`src/rtl/panda_divseq.sv`:
```
// panda_divseq: steps a panda_div pulse divider through up to four divisor/repeat entries.
// Optional macro PANDA_DIVSEQ_PASS_COUNT_EN: repeat the table CYCLES times (0 = forever).
module panda_divseq #(
    parameter int NUM_ENTRIES = 4
) (
    input  logic        clk_i,
    input  logic        rst_i,
    input  logic        enable_i,
    input  logic        outd_i,
    input  logic [31:0] DIV0,
    input  logic [31:0] DIV1,
    input  logic [31:0] DIV2,
    input  logic [31:0] DIV3,
    input  logic [31:0] REP0,
    input  logic [31:0] REP1,
    input  logic [31:0] REP2,
    input  logic [31:0] REP3,
    input  logic [2:0]  TABLE_LEN,
    input  logic [31:0] CYCLES,
    output logic [31:0] divisor_o,
    output logic        div_rst_o,
    output logic        active_o,
    output logic        done_o,
    output logic [1:0]  ENTRY,
    output logic [31:0] PASS_COUNT,
    output logic [1:0]  state_o
);

    typedef enum logic [1:0] {
        S_IDLE = 2'd0,
        S_LOAD = 2'd1,
        S_RUN  = 2'd2,
        S_DONE = 2'd3
    } state_t;

    localparam logic [2:0] MAX_LEN = 3'(NUM_ENTRIES);

    state_t      state_q, state_d;
    logic        enable_q;
    logic        outd_q;
    logic [31:0] pulse_cnt_q, pulse_cnt_d;
    logic [31:0] target_q, target_d;
    logic [31:0] pass_cnt_q, pass_cnt_d;
    logic [1:0]  entry_q, entry_d;
    logic [31:0] divisor_q, divisor_d;
    logic        div_rst_q, div_rst_d;
    logic        active_q, active_d;
    logic        done_q, done_d;

    logic        enable_rise;
    logic        outd_rise;
    logic [2:0]  tlen_eff;
    logic [1:0]  last_entry;
    logic [31:0] pulse_next;
    logic [31:0] pass_next;
    logic        continue_pass;
    logic [31:0] div_sel;
    logic [31:0] rep_sel;

    assign enable_rise = enable_i & ~enable_q;
    assign outd_rise   = outd_i & ~outd_q;
    assign pulse_next  = pulse_cnt_q + 32'd1;
    assign pass_next   = pass_cnt_q + 32'd1;

    // TABLE_LEN is read live, so a shrinking table ends the pass at the next entry end.
    always_comb begin
        tlen_eff = TABLE_LEN;
        if (TABLE_LEN == 3'd0) begin
            tlen_eff = 3'd1;
        end else if (TABLE_LEN > MAX_LEN) begin
            tlen_eff = MAX_LEN;
        end
    end

    assign last_entry = 2'(tlen_eff - 3'd1);

`ifdef PANDA_DIVSEQ_PASS_COUNT_EN
    assign continue_pass = (CYCLES == 32'd0) || (pass_next < CYCLES);
`else
    logic unused_cycles;
    assign unused_cycles = ^CYCLES;
    assign continue_pass = 1'b0;
`endif

    always_ff @(posedge clk_i) begin
        if (rst_i) begin
            state_q     <= S_IDLE;
            enable_q    <= 1'b0;
            outd_q      <= 1'b0;
            pulse_cnt_q <= 32'd0;
            target_q    <= 32'd1;
            pass_cnt_q  <= 32'd0;
            entry_q     <= 2'd0;
            divisor_q   <= 32'd0;
            div_rst_q   <= 1'b1;
            active_q    <= 1'b0;
            done_q      <= 1'b0;
        end else begin
            state_q     <= state_d;
            enable_q    <= enable_i;
            outd_q      <= outd_i;
            pulse_cnt_q <= pulse_cnt_d;
            target_q    <= target_d;
            pass_cnt_q  <= pass_cnt_d;
            entry_q     <= entry_d;
            divisor_q   <= divisor_d;
            div_rst_q   <= div_rst_d;
            active_q    <= active_d;
            done_q      <= done_d;
        end
    end

    // Abort (enable low) outranks a terminating pulse arriving in the same cycle.
    always_comb begin
        state_d     = state_q;
        entry_d     = entry_q;
        pass_cnt_d  = pass_cnt_q;
        pulse_cnt_d = pulse_cnt_q;
        unique case (state_q)
            S_IDLE: begin
                if (enable_rise) begin
                    state_d     = S_LOAD;
                    entry_d     = 2'd0;
                    pass_cnt_d  = 32'd0;
                    pulse_cnt_d = 32'd0;
                end
            end
            S_LOAD: begin
                pulse_cnt_d = 32'd0;
                state_d     = enable_i ? S_RUN : S_IDLE;
            end
            S_RUN: begin
                if (!enable_i) begin
                    state_d = S_IDLE;
                end else if (outd_rise) begin
                    pulse_cnt_d = pulse_next;
                    if (pulse_next == target_q) begin
                        if (entry_q < last_entry) begin
                            entry_d = entry_q + 2'd1;
                            state_d = S_LOAD;
                        end else begin
                            pass_cnt_d = pass_next;
                            if (continue_pass) begin
                                entry_d = 2'd0;
                                state_d = S_LOAD;
                            end else begin
                                state_d = S_DONE;
                            end
                        end
                    end
                end
            end
            S_DONE: begin
                if (!enable_i) begin
                    state_d = S_IDLE;
                end else if (enable_rise) begin
                    state_d     = S_LOAD;
                    entry_d     = 2'd0;
                    pass_cnt_d  = 32'd0;
                    pulse_cnt_d = 32'd0;
                end
            end
            default: state_d = S_IDLE;
        endcase
    end

    always_comb begin
        div_sel = DIV0;
        rep_sel = REP0;
        case (entry_d)
            2'd0: begin div_sel = DIV0; rep_sel = REP0; end
            2'd1: begin div_sel = DIV1; rep_sel = REP1; end
            2'd2: begin div_sel = DIV2; rep_sel = REP2; end
            2'd3: begin div_sel = DIV3; rep_sel = REP3; end
            default: begin div_sel = DIV0; rep_sel = REP0; end
        endcase
    end

    // The table is sampled on entry to LOAD so the new divisor is already
    // on divisor_o during the single reset cycle the divider sees.
    always_comb begin
        divisor_d = divisor_q;
        target_d  = target_q;
        if (state_d == S_LOAD) begin
            divisor_d = div_sel;
            target_d  = (rep_sel == 32'd0) ? 32'd1 : rep_sel;
        end
        div_rst_d = (state_d != S_RUN);
        active_d  = (state_d == S_RUN);
        done_d    = (state_d == S_DONE);
    end

    assign divisor_o  = divisor_q;
    assign div_rst_o  = div_rst_q;
    assign active_o   = active_q;
    assign done_o     = done_q;
    assign ENTRY      = entry_q;
    assign PASS_COUNT = pass_cnt_q;
    assign state_o    = state_q;

endmodule

```
`config.mk`:
```
export PLATFORM = ihp-sg13g2
export DESIGN_NAME = panda_divseq
export DESIGN_NICKNAME = d
export VERILOG_FILES = /design/src/rtl/panda_divseq.sv
export SDC_FILE = /design/constraint.sdc
export NUM_CORES = 1
export LEC_CHECK = 0
export BUFFER_PORTS_ARGS = -buffer_cell sg13g2_buf_2
export CAP_MARGIN = 5
export CORE_MARGIN = 17
export CORE_UTILIZATION = 45
export DETAILED_ROUTE_END_ITERATION = 10
export GPL_TIMING_DRIVEN = 0
export PLACE_DENSITY = 0.71
export SYNTH_ARGS = -nofsm -noshare
export SYNTH_HDL_FRONTEND = slang
export SYNTH_SLANG_ARGS = --single-unit
```
`constraint.sdc`:
```
create_clock -name clk_i -period 3.5 [get_ports clk_i]
set_clock_uncertainty 0.05 [all_clocks]
set_input_delay 0.35 -clock clk_i [delete_from_list [all_inputs] [get_ports clk_i]]
set_output_delay 0.35 -clock clk_i [all_outputs]
set_load 0.05 [all_outputs]
```
* Word-level counts from Yosys, hierarchy flattened *
Index checks and enable logic that the tools add are counted.

word-level totals
  output and inout port bits = 71
  input port bits = 295
  bits in registers = 137

operators by class
  eq/ne operators = 16
  add/sub/neg operators = 4
  muxes and demuxes = 32
  magnitude comparators = 2
  bitwise logic cells = 4
  reductions and logical operators = 7

operator list
  cell                                                                   number
  32-bit one-hot mux with 4 select lines                                 3
  32-bit 2-to-1 mux                                                      11
  32-bit one-hot mux with 3 select lines                                 1
  32-bit by 1-bit adder with 32-bit output, second input constant        2
  32-bit equality test                                                   1
  32-bit logical NOT                                                     1
  2-bit 2-to-1 mux                                                       15
  2-bit equality test, second input constant                             6
  2-bit != test, second input constant                                   6
  2-bit one-hot mux with 4 select lines                                  1
  2-bit by 1-bit equality test with 1-bit output, second input constant  3
  2-bit one-hot mux with 3 select lines                                  1
  6-bit AND reduction                                                    1
  2-bit logical NOT                                                      2
  3-bit > comparator, second input constant                              1
  3-bit logical NOT                                                      1
  3-bit AND reduction                                                    1
  3-bit nonzero test                                                     1
  2-bit by 1-bit adder with 2-bit output, second input constant          1
  1-bit bitwise AND                                                      2
  2-bit < comparator                                                     1
  1-bit NOT                                                              2
  2-bit by 1-bit subtractor with 2-bit output, second input constant     1

* Logic depth before layout (Yosys ltp) *
Gate-level depths: netlist (run 1).

  depth after elaboration = 14
  mapped depth = 20
  depth with buffers taken out = 13

* Worst setup path after synthesis (run 1) *
OpenSTA, ideal clock, no wires.

  path type = reg2reg
  from = register pulse_cnt_q[20]
  to = register pass_cnt_q[28] (netlist: PASS_COUNT[28])
  data required time = 3.328 ns
  period minus slack after synthesis = 2.753 ns
  slack = 0.747 ns
  arrival = 2.581 ns
  path buffers = 6
  setup time = 0.122 ns
  stages on the path, launching flop included = 19
  cells stage by stage = dfrbpq_1 > buf_8 > and4_1 > buf_8 > and4_1 > buf_2 > nand4_1 > xnor2_1 > nand4_1 > nor4_2 > nand4_1 > a21o_1 > buf_4 > or4_1 > buf_4 > nor4_2 > buf_8 > and4_1 > mux2_1

between the ends
  longest elaborated chain between the ends = 4

RTL lines
  item                                      line  text
  start: declaration                        41    logic [31:0] pulse_cnt_q, pulse_cnt_d;
  start signal: assignment                  102   pulse_cnt_q <= pulse_cnt_d;
  32-bit by 1-bit adder with 32-bit output  62    assign pulse_next = pulse_cnt_q + 32'd1;
  32-bit equality test                      137   if (pulse_next == target_q) begin
  2-bit != test (no line)                   n/a
  6-bit AND reduction (no line)             n/a
  end signal: assignment                    104   pass_cnt_q <= pass_cnt_d;
  end: declaration                          43    logic [31:0] pass_cnt_q, pass_cnt_d;

No other way between the ends.
A chain may end at the register's enable or synchronous reset.

* Worst setup path in the final report (run 1) *
  from = register pulse_cnt_q[2]
  to = register target_q[0]

between the ends
  longest elaborated chain between the ends = 10
  elaborated cells on any way between the ends = 18
  those cells by class = 1 x add/sub; 5 x eq/ne; 10 x mux; 2 x reduce/logical

RTL lines
  item                                               line  text
  32-bit by 1-bit adder with 32-bit output (*)       62
  32-bit equality test (*)                           137
  2-bit 2-to-1 mux                                   137
  2-bit 2-to-1 mux                                   135   end else if (outd_rise) begin
  2-bit 2-to-1 mux                                   133   if (!enable_i) begin
  2-bit one-hot mux with 3 select lines              119   unique case (state_q)
  2-bit equality test, or another cell as far along  170   case (entry_d)
  32-bit one-hot mux with 4 select lines             170
  32-bit logical NOT                                 186   target_d = (rep_sel == 32'd0) ? 32'd1 : rep_sel;
  32-bit 2-to-1 mux                                  186
  end signal: assignment                             103   target_q <= target_d;
  end: declaration                                   42    logic [31:0] target_q, target_d;

Mark *: on every way between the ends. The rest lies on a longest branch, timed or not.

==> results.txt, run 1 <==
----------------------------------------------------
[Outcome]
  Run status ... finished, violations left
  Failing checks ... max-fanout violations

[Detailed routing]
  Wirelength, routed ... 58.7 mm
  Antenna Nets Post-Route ... 0
  Vias per cell ... 5.98
  Wire length per cell after detailed routing ... 29.2 um
  DR iter-0 viols ... 908
  Post-detailed-route DRC marker count ... 0
  Routed vias ... 12000
  Number of detailed-route iterations in the first pass ... 5

[Critical path]
  Launching element of the worst setup path ... pulse_cnt_q[2]$_SDFFE_PP0P_
  Nature of the critical path endpoint ... flop
  Worst setup path endpoint ... target_q[0]$_SDFFE_PP1P_
  CP Class ... flop to flop
  Critical Path Start Type ... flop
  Crit path required time ... 3.68 ns
  Count of buffer and inverter cells on the critical path ... 11
  Worst reg-to-reg path cell count ... 24
  Worst r2r dst ... target_q[0]$_SDFFE_PP1P_
  Largest incremental delay on the critical path ... 0.24 ns
  Worst reg2reg setup slack ... 0.08 ns
  Critical path, cell by cell ... buf_8 -> buf_8 -> and3_1 -> buf_4 -> buf_8 -> and4_1 -> buf_8 -> nand4_1 -> buf_4 -> or2_1 -> a21o_1 -> nor4_2 -> nand3_1 -> buf_1 -> mux2_1 -> buf_8 -> buf_8 -> buf_8 -> buf_8 -> mux2_1 -> a22oi_1 -> nand4_1 -> or4_1 -> a22oi_1
  Worst R2R Start ... pulse_cnt_q[2]$_SDFFE_PP0P_
  Critical path fanouts, max ... 8
  Endpoint arrival time on the critical path ... 3.60 ns
  Stages on the worst setup path ... 24
  Most common cell type on the critical path ... sg13g2_buf_8
  Worst path slowest cell ... sg13g2_or4_1
  Crit-path leading delay family ... simple AND/OR/NAND/NOR gates

[Clock network]
  Hold buffer count at CTS ... 0
  Htree depth ... 5
  Source-to-sink clock delay at the later pin of the worst-skew pair ... 0.37 ns
  CTS root buf ... sg13g2_buf_8
  Clk pin slew, worst setup/hold paths ... 0.02 ns
  Total number of clock tree sinks ... 137
  TritonCTS clock tree ... done
  Total clock buffers created by CTS ... 49
  Buffer levels on the longest clock path ... 3

[GRT]
  Overall track demand over capacity in global routing ... 12.7%
  Pin count of the biggest net entering global routing ... 17
  Global-route wire length before repair ... 85.5 mm
  GRT Residual Overflow ... 0
  Via count of the first global-routing pass ... 11900
  Initial antenna violation count ... 0

[Synthesis]
  Synth area leader ... sg13g2_dfrbpq_1
  Mapped Area ... 19600 um2
  Cell types with the largest area share after synthesis ... sg13g2_dfrbpq_1 (34%), sg13g2_mux4_1 (6.6%), sg13g2_nand2_1 (5.1%), sg13g2_a21oi_1 (5.0%), sg13g2_nand3_1 (4.4%)
  Warning count from the yosys run ... 1
  Cell count after synthesis ... 1349
  Portion of the post-synthesis area used by sequential elements ... 34.3%
  Area share of the leading cell type in the synthesized netlist ... 34.3%
  Syn Area/Cell ... 14.5 um2
  Leading post-synthesis cells by instance count ... sg13g2_nand2_1 (138), sg13g2_dfrbpq_1 (137), sg13g2_a21oi_1 (109), sg13g2_nand3_1 (96), sg13g2_o21ai_1 (96)
  Post-synthesis cell type count ... 35
  Most used standard cell by instance count after synthesis ... sg13g2_nand2_1
  #FFs+latches synth ... 137
  Most used flip-flop cell after synthesis ... sg13g2_dfrbpq_1

[Power]
  Leakage ... 1170 nW
  Power density over the cells ... 174 nW/um2
  Worst voltage drop across the vdd grid ... 7.96 mV
  Tot Pwr ... 4.61 mW

[Worst hold path]
  Hold/Removal Path Class ... input port to flop

[Final layout]
  Synthesis-to-layout area growth ... 34.9%
  Antenna Cells ... 0
  Post-route standard cell area excluding fillers ... 26400 um2
  Net count of the finished layout ... 2298
  Count of fill cells added during filler insertion ... 2292
  Layout cell share with drive strength beyond 1 ... 24.3%

[Floorplan]
  Number of top-level design ports ... 366
  Vert. Die Dim ... 243 um
  TAP cells ... 0
  Number of placement rows ... 54
  Area of the core ... 42500 um2
  DIE AREA ... 58900 um2
  Chip width ... 243 um
  Starting utilization of the core area ... 46.1%

[Placed design]
  Routability Congestion ... 0.635
  Setup slack at placement ... -0.852 ns
  Placement Cell Area ... 24300 um2
  DP Wirelength ... 48.3 mm
  Port bufs ... 331

[STA]
  Final setup violation count ... 0
  Setup TNS ... 0 ns
  Hold Violations, Final ... 0
  Max-fanout violation count ... 1
  Top achievable clock speed ... 293 MHz
  Min Clock Period, post-route ... 3.42 ns
  Transition time at the pin with the least slew margin ... 0.404 ns
  Max-slew violations ... 0
  Worst hold margin ... 0.102 ns
  Post-route worst setup slack ... 0.0829 ns
  Worst slew margin relative to its limit ... 83.9%
  Post-route fraction of the period consumed by the critical path ... 97.6%

[Job]
  Max capacitance violation total ... 0

----------------------------------------------------
## area by class of cell
cell class                 count  area, um2  share of cell area, %
buffer                       129       1280                   4.83
clock buffer                  49       1500                   5.69
clock inverter                 9       49.0                  0.185
inverter                      45        245                  0.927
multi-input combinational   1036      11400                   43.1
sequential                   137       6710                   25.4
tie                          137        994                   3.76
timing repair buffer         468       4250                   16.1
## report_power, final
part / internal, mW / switching, mW
Combinational: 0.207 / 0.252
Sequential: 2.18 / 0.0222
Clock: 1.36 / 0.591
Total: 3.74 / 0.865
## worst min-delay path by stage
stage                               startpoint                    endpoint  slack [ns]  cells after the start
finish                                  outd_i           outd_q$_SDFF_PP0_        0.10                      2
global route                            outd_i           outd_q$_SDFF_PP0_        0.08                      2
CTS                                     outd_i           outd_q$_SDFF_PP0_        0.08                      2
detailed placement  divisor_o[13]$_SDFFE_PP0P_  divisor_o[13]$_SDFFE_PP0P_        0.24                      2
global placement     divisor_o[5]$_SDFFE_PP0P_   divisor_o[5]$_SDFFE_PP0P_        0.24                      2
floorplan            target_q[29]$_SDFFE_PP0P_   target_q[29]$_SDFFE_PP0P_        0.23                      2
## sequential cells by signal (all words and copies together), names as in the netlist
signal	cells
done_o	1
ENTRY	2
PASS_COUNT	32
state_o	2
enable_q	1
div_rst_o	1
divisor_o	32
active_o	1
pulse_cnt_q	32
target_q	32
outd_q	1
## cells by family after synthesis
| logic type | synth area share, % |
|---|---|
| other | 0.0371 |
| muxes | 10.4 |
| xor gates and xnor gates | 4.37 |
| DFF | 34.3 |
| AOI/OAI and AO/OA | 11.6 |
| and+or+nand+nor | 31.6 |
| buffers and inverters | 7.63 |
## metrics by stage
stage          utilization, %  cells
3_3_place_gp             55.4   1816
2_1_floorplan               -   1485
3_5_place_dp             57.1   1913
5_1_grt                  62.1   2010
6_report                 62.1   2010
4_1_cts                  61.4   1993
## repair_timing
item	in CTS	in global routing
resized for setup	27	45
pin swaps	14	34
setup buffers	22	20
setup endpoints to repair	79	73
## routing by layer
layer | global-route usage (%) | wire, um
Metal2 | 30.5 | 28600
Metal3 | 20.9 | 26600
Metal4 | 0.466 | 3490
Metal5 | 0 | 16
## placed cells by master (no fill, tap or decap), types with 40 or more instances in the layout
cell | Yosys | routed
sg13g2_a21oi_1 | 109 | 109
sg13g2_and2_1 | 69 | 69
sg13g2_buf_1 | 82 | 175
sg13g2_buf_2 | 26 | 379
sg13g2_buf_8 | 11 | 54
sg13g2_dfrbpq_1 | 137 | 136
sg13g2_inv_1 | 45 | 54
sg13g2_mux2_1 | 41 | 40
sg13g2_nand2_1 | 138 | 138
sg13g2_nand3_1 | 96 | 96
sg13g2_nand3b_1 | 65 | 65
sg13g2_nor2_1 | 90 | 90
sg13g2_nor2b_1 | 70 | 70
sg13g2_o21ai_1 | 96 | 96
sg13g2_tiehi | 1 | 137
No activity file was read; power rests on OpenSTA's default activity.
==> inputs of run 2 (changes only) <==
==> config.mk (replaced) <==
export PLATFORM = ihp-sg13g2
export DESIGN_NAME = panda_divseq
export DESIGN_NICKNAME = d
export VERILOG_FILES = /design/src/rtl/panda_divseq.sv
export SDC_FILE = /design/constraint.sdc
export NUM_CORES = 1
export LEC_CHECK = 0
export CAP_MARGIN = 5
export CORE_MARGIN = 17
export CORE_UTILIZATION = 45
export DETAILED_ROUTE_END_ITERATION = 10
export DONT_BUFFER_PORTS = 1
export GPL_TIMING_DRIVEN = 0
export SYNTH_ARGS = -nofsm -noshare
export SYNTH_HDL_FRONTEND = slang
export SYNTH_SLANG_ARGS = --single-unit
==> run 2 against run 1 <==
The flow still finishes with violations (max-fanout violations). Sequential share of layout area increased by 3.2 points. Register-to-register slack better by 0.07 ns. Combinational power down 36%. Via count shrank 9.5%. Wire length fell by 7.0%. Design area shrank 11%. Fmax rose by 2.1%. Worst setup slack better by 0.071 ns. First-iteration DRC count down 11%.
==> results.txt, run 2 (same netlist as run 1, synthesis figures left out) <==
----------------------------------------------------
[Final layout]
  Number of standard cells in the layout, taps in and fillers out ... 1676 (was 2010)
  Layout cell share with drive strength beyond 1 ... 9.73% (was 24.3%)
  Most frequent standard cell in the layout excluding fill and tap cells ... sg13g2_buf_1 (was sg13g2_buf_2)
  Net count of the finished layout ... 1964 (was 2298)
  Synthesis-to-layout area growth ... 19.7% (was 34.9%)
  Count of fill cells added during filler insertion ... 2416 (was 2292)
  Post-route standard cell area excluding fillers ... 23400 um2 (was 26400 um2)
  Multi-input gate area ... 11400 um2 (about the same)
  Combined flip-flop and latch cell area ... 6710 um2 (unchanged)
  Top library cells by usage in the layout, fill and taps aside ... sg13g2_buf_1 (164), sg13g2_nand2_1 (138), sg13g2_tiehi (137), sg13g2_dfrbpq_1 (136), sg13g2_a21oi_1 (109) (was sg13g2_buf_2 (379), sg13g2_buf_1 (175), sg13g2_nand2_1 (138), sg13g2_tiehi (137), sg13g2_dfrbpq_1 (136))
  Antenna Cells ... 0 (unchanged)

[Placed design]
  Port bufs ... 0 (was 331)
  DP Wirelength ... 45.5 mm (was 48.3 mm)
  Routability Congestion ... 0.710 (was 0.635)
  Placement Cell Area ... 21300 um2 (was 24300 um2)
  Cell total after placement ... 1582 (was 1913)

[STA]
  Setup TNS ... 0 ns (unchanged)
  Worst hold margin ... 0.220 ns (was 0.102 ns)
  Min Clock Period, post-route ... 3.35 ns (was 3.42 ns)
  Max-fanout violation count ... 1 (unchanged)
  Hold Violations, Final ... 0 (unchanged)
  Top achievable clock speed ... 299 MHz (was 293 MHz)
  Post-route fraction of the period consumed by the critical path ... 95.6% (was 97.6%)
  Worst slew margin relative to its limit ... 81.9% (was 83.9%)
  Final setup violation count ... 0 (unchanged)
  Transition time at the pin with the least slew margin ... 0.455 ns (was 0.404 ns)
  Max-slew violations ... 0 (unchanged)

[Critical path]
  Critical Path Start Type ... flop (unchanged)
  Crit path required time ... 3.70 ns (was 3.68 ns)
  Endpoint arrival time on the critical path ... 3.54 ns (was 3.60 ns)
  CP Class ... flop to flop (unchanged)
  Critical path fanouts, max ... 8 (unchanged)
  Nature of the critical path endpoint ... flop (unchanged)

[Clock network]
  Total clock buffers created by CTS ... 49 (unchanged)
  Htree depth ... 5 (unchanged)
  Buffer levels on the longest clock path ... 3 (unchanged)
  CTS root buf ... sg13g2_buf_8 (unchanged)
  Total number of clock tree sinks ... 137 (unchanged)
  Clk pin slew, worst setup/hold paths ... 0.03 ns (was 0.02 ns)
  Source-to-sink clock delay at the later pin of the worst-skew pair ... 0.37 ns (about the same)
  TritonCTS clock tree ... done (unchanged)

[GRT]
  Pin count of the biggest net entering global routing ... 17 (unchanged)
  Via count of the first global-routing pass ... 10700 (was 11900)
  Initial antenna violation count ... 0 (unchanged)
  Overall track demand over capacity in global routing ... 12.0% (was 12.7%)
  Global-route wire length before repair ... 80.8 mm (was 85.5 mm)
  GRT Residual Overflow ... 0 (unchanged)

[Floorplan]
  Starting utilization of the core area ... 46.1% (unchanged)
  Number of placement rows ... 54 (unchanged)
  Area of the core ... 42500 um2 (unchanged)
  TAP cells ... 0 (unchanged)
  Number of top-level design ports ... 366 (unchanged)
  DIE AREA ... 58900 um2 (unchanged)
  Vert. Die Dim ... 243 um (unchanged)
  Chip width ... 243 um (unchanged)

[Worst hold path]
  Hold/Removal Path Class ... input port to flop (unchanged)

[Job]
  Max capacitance violation total ... 0 (unchanged)

[Detailed routing]
  DR iter-0 viols ... 806 (was 908)
  Post-detailed-route DRC marker count ... 0 (unchanged)
  Number of detailed-route iterations in the first pass ... 5 (unchanged)
  Wire length per cell after detailed routing ... 32.6 um (was 29.2 um)
  Antenna Nets Post-Route ... 0 (unchanged)
  Vias per cell ... 6.49 (was 5.98)
  Wirelength, routed ... 54.6 mm (was 58.7 mm)
  Routed vias ... 10900 (was 12000)

[Outcome]
  Run status ... finished, violations left (unchanged)
  Failing checks ... max-fanout violations (unchanged)

[Power]
  Leakage ... 1320 nW (was 1170 nW)
  Worst voltage drop across the vdd grid ... 3.52 mV (was 7.96 mV)
  Power density over the cells ... 191 nW/um2 (was 174 nW/um2)

----------------------------------------------------
==> run 2: layout make-up <==
cell class	instances	share of cell area, %
multi-input combinational	1036	48.6
sequential	137	28.7
clock buffer	49	6.42
buffer	130	5.52
timing repair buffer	133	5.29
tie	137	4.24
inverter	45	1.05
clock inverter	9	0.209
==> run 2: critical path, stage by stage, from the launching register on <==
cell,delay [ns]
sg13g2_dfrbpq_1,0.18
sg13g2_buf_8,0.07
sg13g2_buf_1,0.16
sg13g2_and3_1,0.17
sg13g2_buf_2,0.11
sg13g2_and4_1,0.19
sg13g2_buf_8,0.09
sg13g2_nand4_1,0.13
sg13g2_buf_2,0.13
sg13g2_xnor2_1,0.07
sg13g2_nand4_1,0.14
sg13g2_nor4_2,0.16
sg13g2_buf_2,0.14
sg13g2_nand4_1,0.19
sg13g2_a21o_1,0.16
sg13g2_buf_4,0.09
sg13g2_or4_1,0.19
sg13g2_buf_4,0.10
sg13g2_nor4_2,0.16
sg13g2_buf_8,0.12
sg13g2_buf_4,0.11
sg13g2_and4_1,0.17
sg13g2_mux2_1,0.16
==> run 2: routing by layer <==
metal   up-vias  track usage, %  routed length, um
Metal5        -               0                 68
Metal4        6           0.185               2500
Metal3      409            19.8              25000
Metal2     5084            29.0              27000
Metal1     5376               -                  -
==> run 2: final timing paths <==
kind	startpoint	to	slack (ns)	depth (start not counted)
setup / recovery	pulse_cnt_q[3]$_SDFFE_PP0P_	PASS_COUNT[28]$_SDFFE_PP0P_	0.15	22
hold / removal	DIV1[8]	divisor_o[8]$_SDFFE_PP0P_	0.22	3
setup reg to reg	pulse_cnt_q[3]$_SDFFE_PP0P_	PASS_COUNT[28]$_SDFFE_PP0P_	0.15	22
hold reg to reg	target_q[22]$_SDFFE_PP0P_	target_q[22]$_SDFFE_PP0P_	0.27	2
==> run 2: repair_timing <==
| action | 4_1_cts | 5_1_grt |
|---|---|---|
| pin swaps | 17 | 26 |
| endpoints found under the hold margin | 0 | 1 |
| cloned | 0 | 0 |
| gates resized for setup | 33 | 42 |
| setup buffers | 22 | 13 |
| setup endpoints to repair | 81 | 66 |
| hold buffers | 0 | 1 |
==> run 2: through the flow <==
step | util, % | power [mW] | worst slack [ns]
CTS | 54.4 | 4.49 | 0.00450
floorplan | - | 2.45 | 0.747
global placement | 48.4 | 2.52 | 0.121
detailed placement | 50.0 | 2.54 | -0.804
global route | 55.1 | 4.62 | -0.0125
finish | 55.1 | 4.48 | 0.154
==> run 2: power breakdown <==
group	switching (mW)	internal, mW
Sequential	0.0647	2.18
Clock	0.586	1.36
Combinational	0.170	0.124
==> inputs of run 3 (changes only) <==
--- a/config.mk
+++ b/config.mk
@@ -6,11 +6,13 @@
 export NUM_CORES = 1
 export LEC_CHECK = 0
 export CAP_MARGIN = 5
+export CORE_ASPECT_RATIO = 0.6
 export CORE_MARGIN = 17
 export CORE_UTILIZATION = 45
 export DETAILED_ROUTE_END_ITERATION = 10
 export DONT_BUFFER_PORTS = 1
 export GPL_TIMING_DRIVEN = 0
+export SKIP_CTS_REPAIR_TIMING = 1
 export SYNTH_ARGS = -nofsm -noshare
 export SYNTH_HDL_FRONTEND = slang
 export SYNTH_SLANG_ARGS = --single-unit
==> run 3 against run 2 <==
The run still ends with max-fanout violations unresolved. Clock-buffer cell count stayed put. Via count increased by 0.71%. First-iteration DRC count shrank 1.2%. Combinational power increased by 7.8%. Total power up 0.52%. Register-to-register slack lost 0.11 ns. Wire length increased by 5.0%. Final cell count grew 0.60%.
==> results.txt, run 3 (same netlist as run 1, synthesis figures left out) <==
----------------------------------------------------
[Outcome]
  Run status ... finished, violations left (unchanged)
  Failing checks ... max-fanout violations (unchanged)

[Clock network]
  Clk pin slew, worst setup/hold paths ... 0.03 ns (about the same)
  Source-to-sink clock delay at the later pin of the worst-skew pair ... 0.37 ns (about the same)
  Total number of clock tree sinks ... 137 (unchanged)
  CTS root buf ... sg13g2_buf_8 (unchanged)
  Htree depth ... 5 (unchanged)
  Total clock buffers created by CTS ... 49 (unchanged)
  TritonCTS clock tree ... done (unchanged)
  Buffer levels on the longest clock path ... 3 (unchanged)

[Critical path]
  Largest incremental delay on the critical path ... 0.29 ns (was 0.19 ns)
  Worst R2R Start ... pulse_cnt_q[1]$_SDFFE_PP0P_ (was pulse_cnt_q[3]$_SDFFE_PP0P_)
  Worst reg2reg setup slack ... 0.04 ns (was 0.15 ns)
  Critical Path Start Type ... flop (unchanged)
  Critical path, cell by cell ... buf_8 -> and3_1 -> buf_8 -> buf_16 -> and4_1 -> buf_8 -> nand4_1 -> nor4_2 -> nor4_2 -> buf_2 -> nor3_2 -> nand3_1 -> mux2_1 -> buf_8 -> buf_8 -> buf_8 -> buf_8 -> mux2_1 -> a22oi_1 -> nand4_1 -> or4_1 -> a22oi_1 (was buf_8 -> buf_1 -> and3_1 -> buf_2 -> and4_1 -> buf_8 -> nand4_1 -> buf_2 -> xnor2_1 -> nand4_1 -> nor4_2 -> buf_2 -> nand4_1 -> a21o_1 -> buf_4 -> or4_1 -> buf_4 -> nor4_2 -> buf_8 -> buf_4 -> and4_1 -> mux2_1)
  Critical path fanouts, max ... 8 (unchanged)
  CP Class ... flop to flop (unchanged)
  Crit-path leading delay family ... simple AND/OR/NAND/NOR gates (unchanged)
  Most common cell type on the critical path ... sg13g2_buf_8
  Worst r2r dst ... target_q[0]$_SDFFE_PP1P_ (was PASS_COUNT[28]$_SDFFE_PP0P_)
  Crit path required time ... 3.68 ns (was 3.70 ns)
  Endpoint arrival time on the critical path ... 3.64 ns (was 3.54 ns)
  Count of buffer and inverter cells on the critical path ... 9 (was 10)
  Worst reg-to-reg path cell count ... 22 (unchanged)
  Nature of the critical path endpoint ... flop (unchanged)
  Worst path slowest cell ... sg13g2_nand4_1 (was sg13g2_and4_1)

[Final layout]
  Layout cell share with drive strength beyond 1 ... 10.9% (was 9.73%)
  Antenna Cells ... 0 (unchanged)
  Count of fill cells added during filler insertion ... 2398 (was 2416)
  Net count of the finished layout ... 1974 (was 1964)
  Synthesis-to-layout area growth ... 22.1% (was 19.7%)
  Most frequent standard cell in the layout excluding fill and tap cells ... sg13g2_buf_1 (unchanged)
  Top library cells by usage in the layout, fill and taps aside ... sg13g2_buf_1 (167), sg13g2_tiehi (137), sg13g2_nand2_1 (137), sg13g2_dfrbpq_1 (133), sg13g2_a21oi_1 (109) (was sg13g2_buf_1 (164), sg13g2_nand2_1 (138), sg13g2_tiehi (137), sg13g2_dfrbpq_1 (136), sg13g2_a21oi_1 (109))

[Worst hold path]
  Hold/Removal Path Class ... input port to flop (unchanged)
  Source of the worst hold timing path ... DIV1[16] (was DIV1[8])
  Hold Path Sink ... divisor_o[16]$_SDFFE_PP0P_ (was divisor_o[8]$_SDFFE_PP0P_)
  Hold path cells ... 3 (unchanged)

[STA]
  Max-slew violations ... 0 (unchanged)
  Max-fanout violation count ... 1 (unchanged)
  Worst slew margin relative to its limit ... 82.5% (was 81.9%)
  Transition time at the pin with the least slew margin ... 0.439 ns (was 0.455 ns)
  Hold Violations, Final ... 0 (unchanged)
  Post-route fraction of the period consumed by the critical path ... 98.8% (was 95.6%)
  Top achievable clock speed ... 289 MHz (was 299 MHz)
  Final setup violation count ... 0 (unchanged)
  Min Clock Period, post-route ... 3.46 ns (was 3.35 ns)
  Worst hold margin ... 0.224 ns (was 0.220 ns)

[Placed design]
  Routability Congestion ... 0.687 (was 0.710)
  Port bufs ... 0 (unchanged)
  DP Wirelength ... 47.2 mm (was 45.5 mm)

[Detailed routing]
  Wirelength, routed ... 57.3 mm (was 54.6 mm)
  Post-detailed-route DRC marker count ... 0 (unchanged)
  DR iter-0 viols ... 796 (was 806)
  Metal3 layer wire length in the routed design ... 28.5 mm (was 25.0 mm)
  Number of detailed-route iterations in the first pass ... 5 (unchanged)
  Routed vias ... 11000 (was 10900)
  Wire length per cell after detailed routing ... 34.0 um (was 32.6 um)
  Vias per cell ... 6.50 (was 6.49)
  WL Metal2 ... 26.1 mm (was 27.0 mm)
  Antenna Nets Post-Route ... 0 (unchanged)
  Wire length on Metal4 ... 2.31 mm (was 2.50 mm)

[GRT]
  GRT Residual Overflow ... 0 (unchanged)
  Via count of the first global-routing pass ... 11000 (was 10700)
  Overall track demand over capacity in global routing ... 12.1% (was 12.0%)
  Pin count of the biggest net entering global routing ... 17 (unchanged)
  Global-route wire length before repair ... 82.7 mm (was 80.8 mm)
  Initial antenna violation count ... 0 (unchanged)

[Power]
  Worst voltage drop across the vdd grid ... 6.50 mV (was 3.52 mV)
  Power density over the cells ... 188 nW/um2 (was 191 nW/um2)
  Tot Pwr ... 4.51 mW (was 4.48 mW)
  Leakage ... 1310 nW (was 1320 nW)

[Floorplan]
  TAP cells ... 0 (unchanged)
  DIE AREA ... 59300 um2 (was 58900 um2)
  Chip width ... 303 um (was 243 um)
  Number of top-level design ports ... 366 (unchanged)
  Vert. Die Dim ... 196 um (was 243 um)
  Number of placement rows ... 42 (was 54)
  Area of the core ... 42700 um2 (was 42500 um2)
  Starting utilization of the core area ... 45.9% (was 46.1%)

[Job]
  Max capacitance violation total ... 0 (unchanged)

----------------------------------------------------
==> run 3: changes by cell type in the layout (fill, tap and decap cells not counted), moves of 3 or more <==
| cell | delta |
|---|---|
| sg13g2_buf_1 | +3 |
| sg13g2_buf_16 | +5 |
| sg13g2_buf_2 | -7 |
| sg13g2_buf_4 | -4 |
| sg13g2_buf_8 | +13 |
| sg13g2_dfrbpq_1 | -3 |
| sg13g2_dfrbpq_2 | +3 |
==> run 3: worst min-delay path, delay by kind of cell <==
kind | cells | cell delay [ns]
compound gates | 1 | 0.05
mux | 1 | 0.16
simple gates | 1 | 0.04
==> run 3: area by class of cell <==
type                            count  area [um2]  share of cell area [%]
Tie cell                          137         994                    4.16
Multi-Input combinational cell   1036       11400                    47.8
Clock inverter                      9        49.0                   0.205
Clock buffer                       49        1500                    6.29
Inverter                           45         245                    1.02
Sequential cell                   137        6720                    28.1
Timing Repair Buffer              148        1640                    6.85
Buffer                            125        1330                    5.55
==> run 3: worst max path at each step <==
| stage | start | endpoint | slack (ns) | cells past startpoint |
|---|---|---|---|---|
| finish | pulse_cnt_q[1]$_SDFFE_PP0P_ | target_q[0]$_SDFFE_PP1P_ | 0.04 | 22 |
| detailed placement | pulse_cnt_q[2]$_SDFFE_PP0P_ | target_q[0]$_SDFFE_PP1P_ | -0.88 | 23 |
| floorplan | pulse_cnt_q[20]$_SDFFE_PP0P_ | PASS_COUNT[28]$_SDFFE_PP0P_ | 0.75 | 18 |
| global route | pulse_cnt_q[2]$_SDFFE_PP0P_ | target_q[9]$_SDFFE_PP0P_ | -0.06 | 25 |
| global placement | pulse_cnt_q[4]$_SDFFE_PP0P_ | target_q[0]$_SDFFE_PP1P_ | -0.11 | 18 |
| CTS | pulse_cnt_q[2]$_SDFFE_PP0P_ | target_q[0]$_SDFFE_PP1P_ | -0.90 | 23 |
==> run 3: routing by layer <==
layer   vias to the layer above  GRT usage (%)  share of wire [%]
Metal1                     5397              -                  -
Metal2                     5100           26.2                 46
Metal3                      423           22.4                 50
Metal4                       32          0.109                4.0
Metal5                        -         0.0913               0.68
==> run 3: report_power, final <==
group,switching (mW),internal [mW],total [mW]
logic,0.187,0.130,0.317
clock network,0.586,1.36,1.95
registers,0.0639,2.18,2.24
total,0.837,3.67,4.51
==> run 3: per-stage QoR <==
stage	utilization [%]	instances	instance area, um2	TNS, ns	setup slack (ns)
after floorplan	-	1485	20600	0	0.747
after global placement	48.2	1485	20600	-0.109	-0.109
after detailed placement	49.8	1580	21300	-30.80	-0.884
after CTS	53.5	1638	22800	-32.55	-0.896
after global routing	56.0	1686	23900	-1.44	-0.0552
final	56.0	1686	23900	0	0.0417
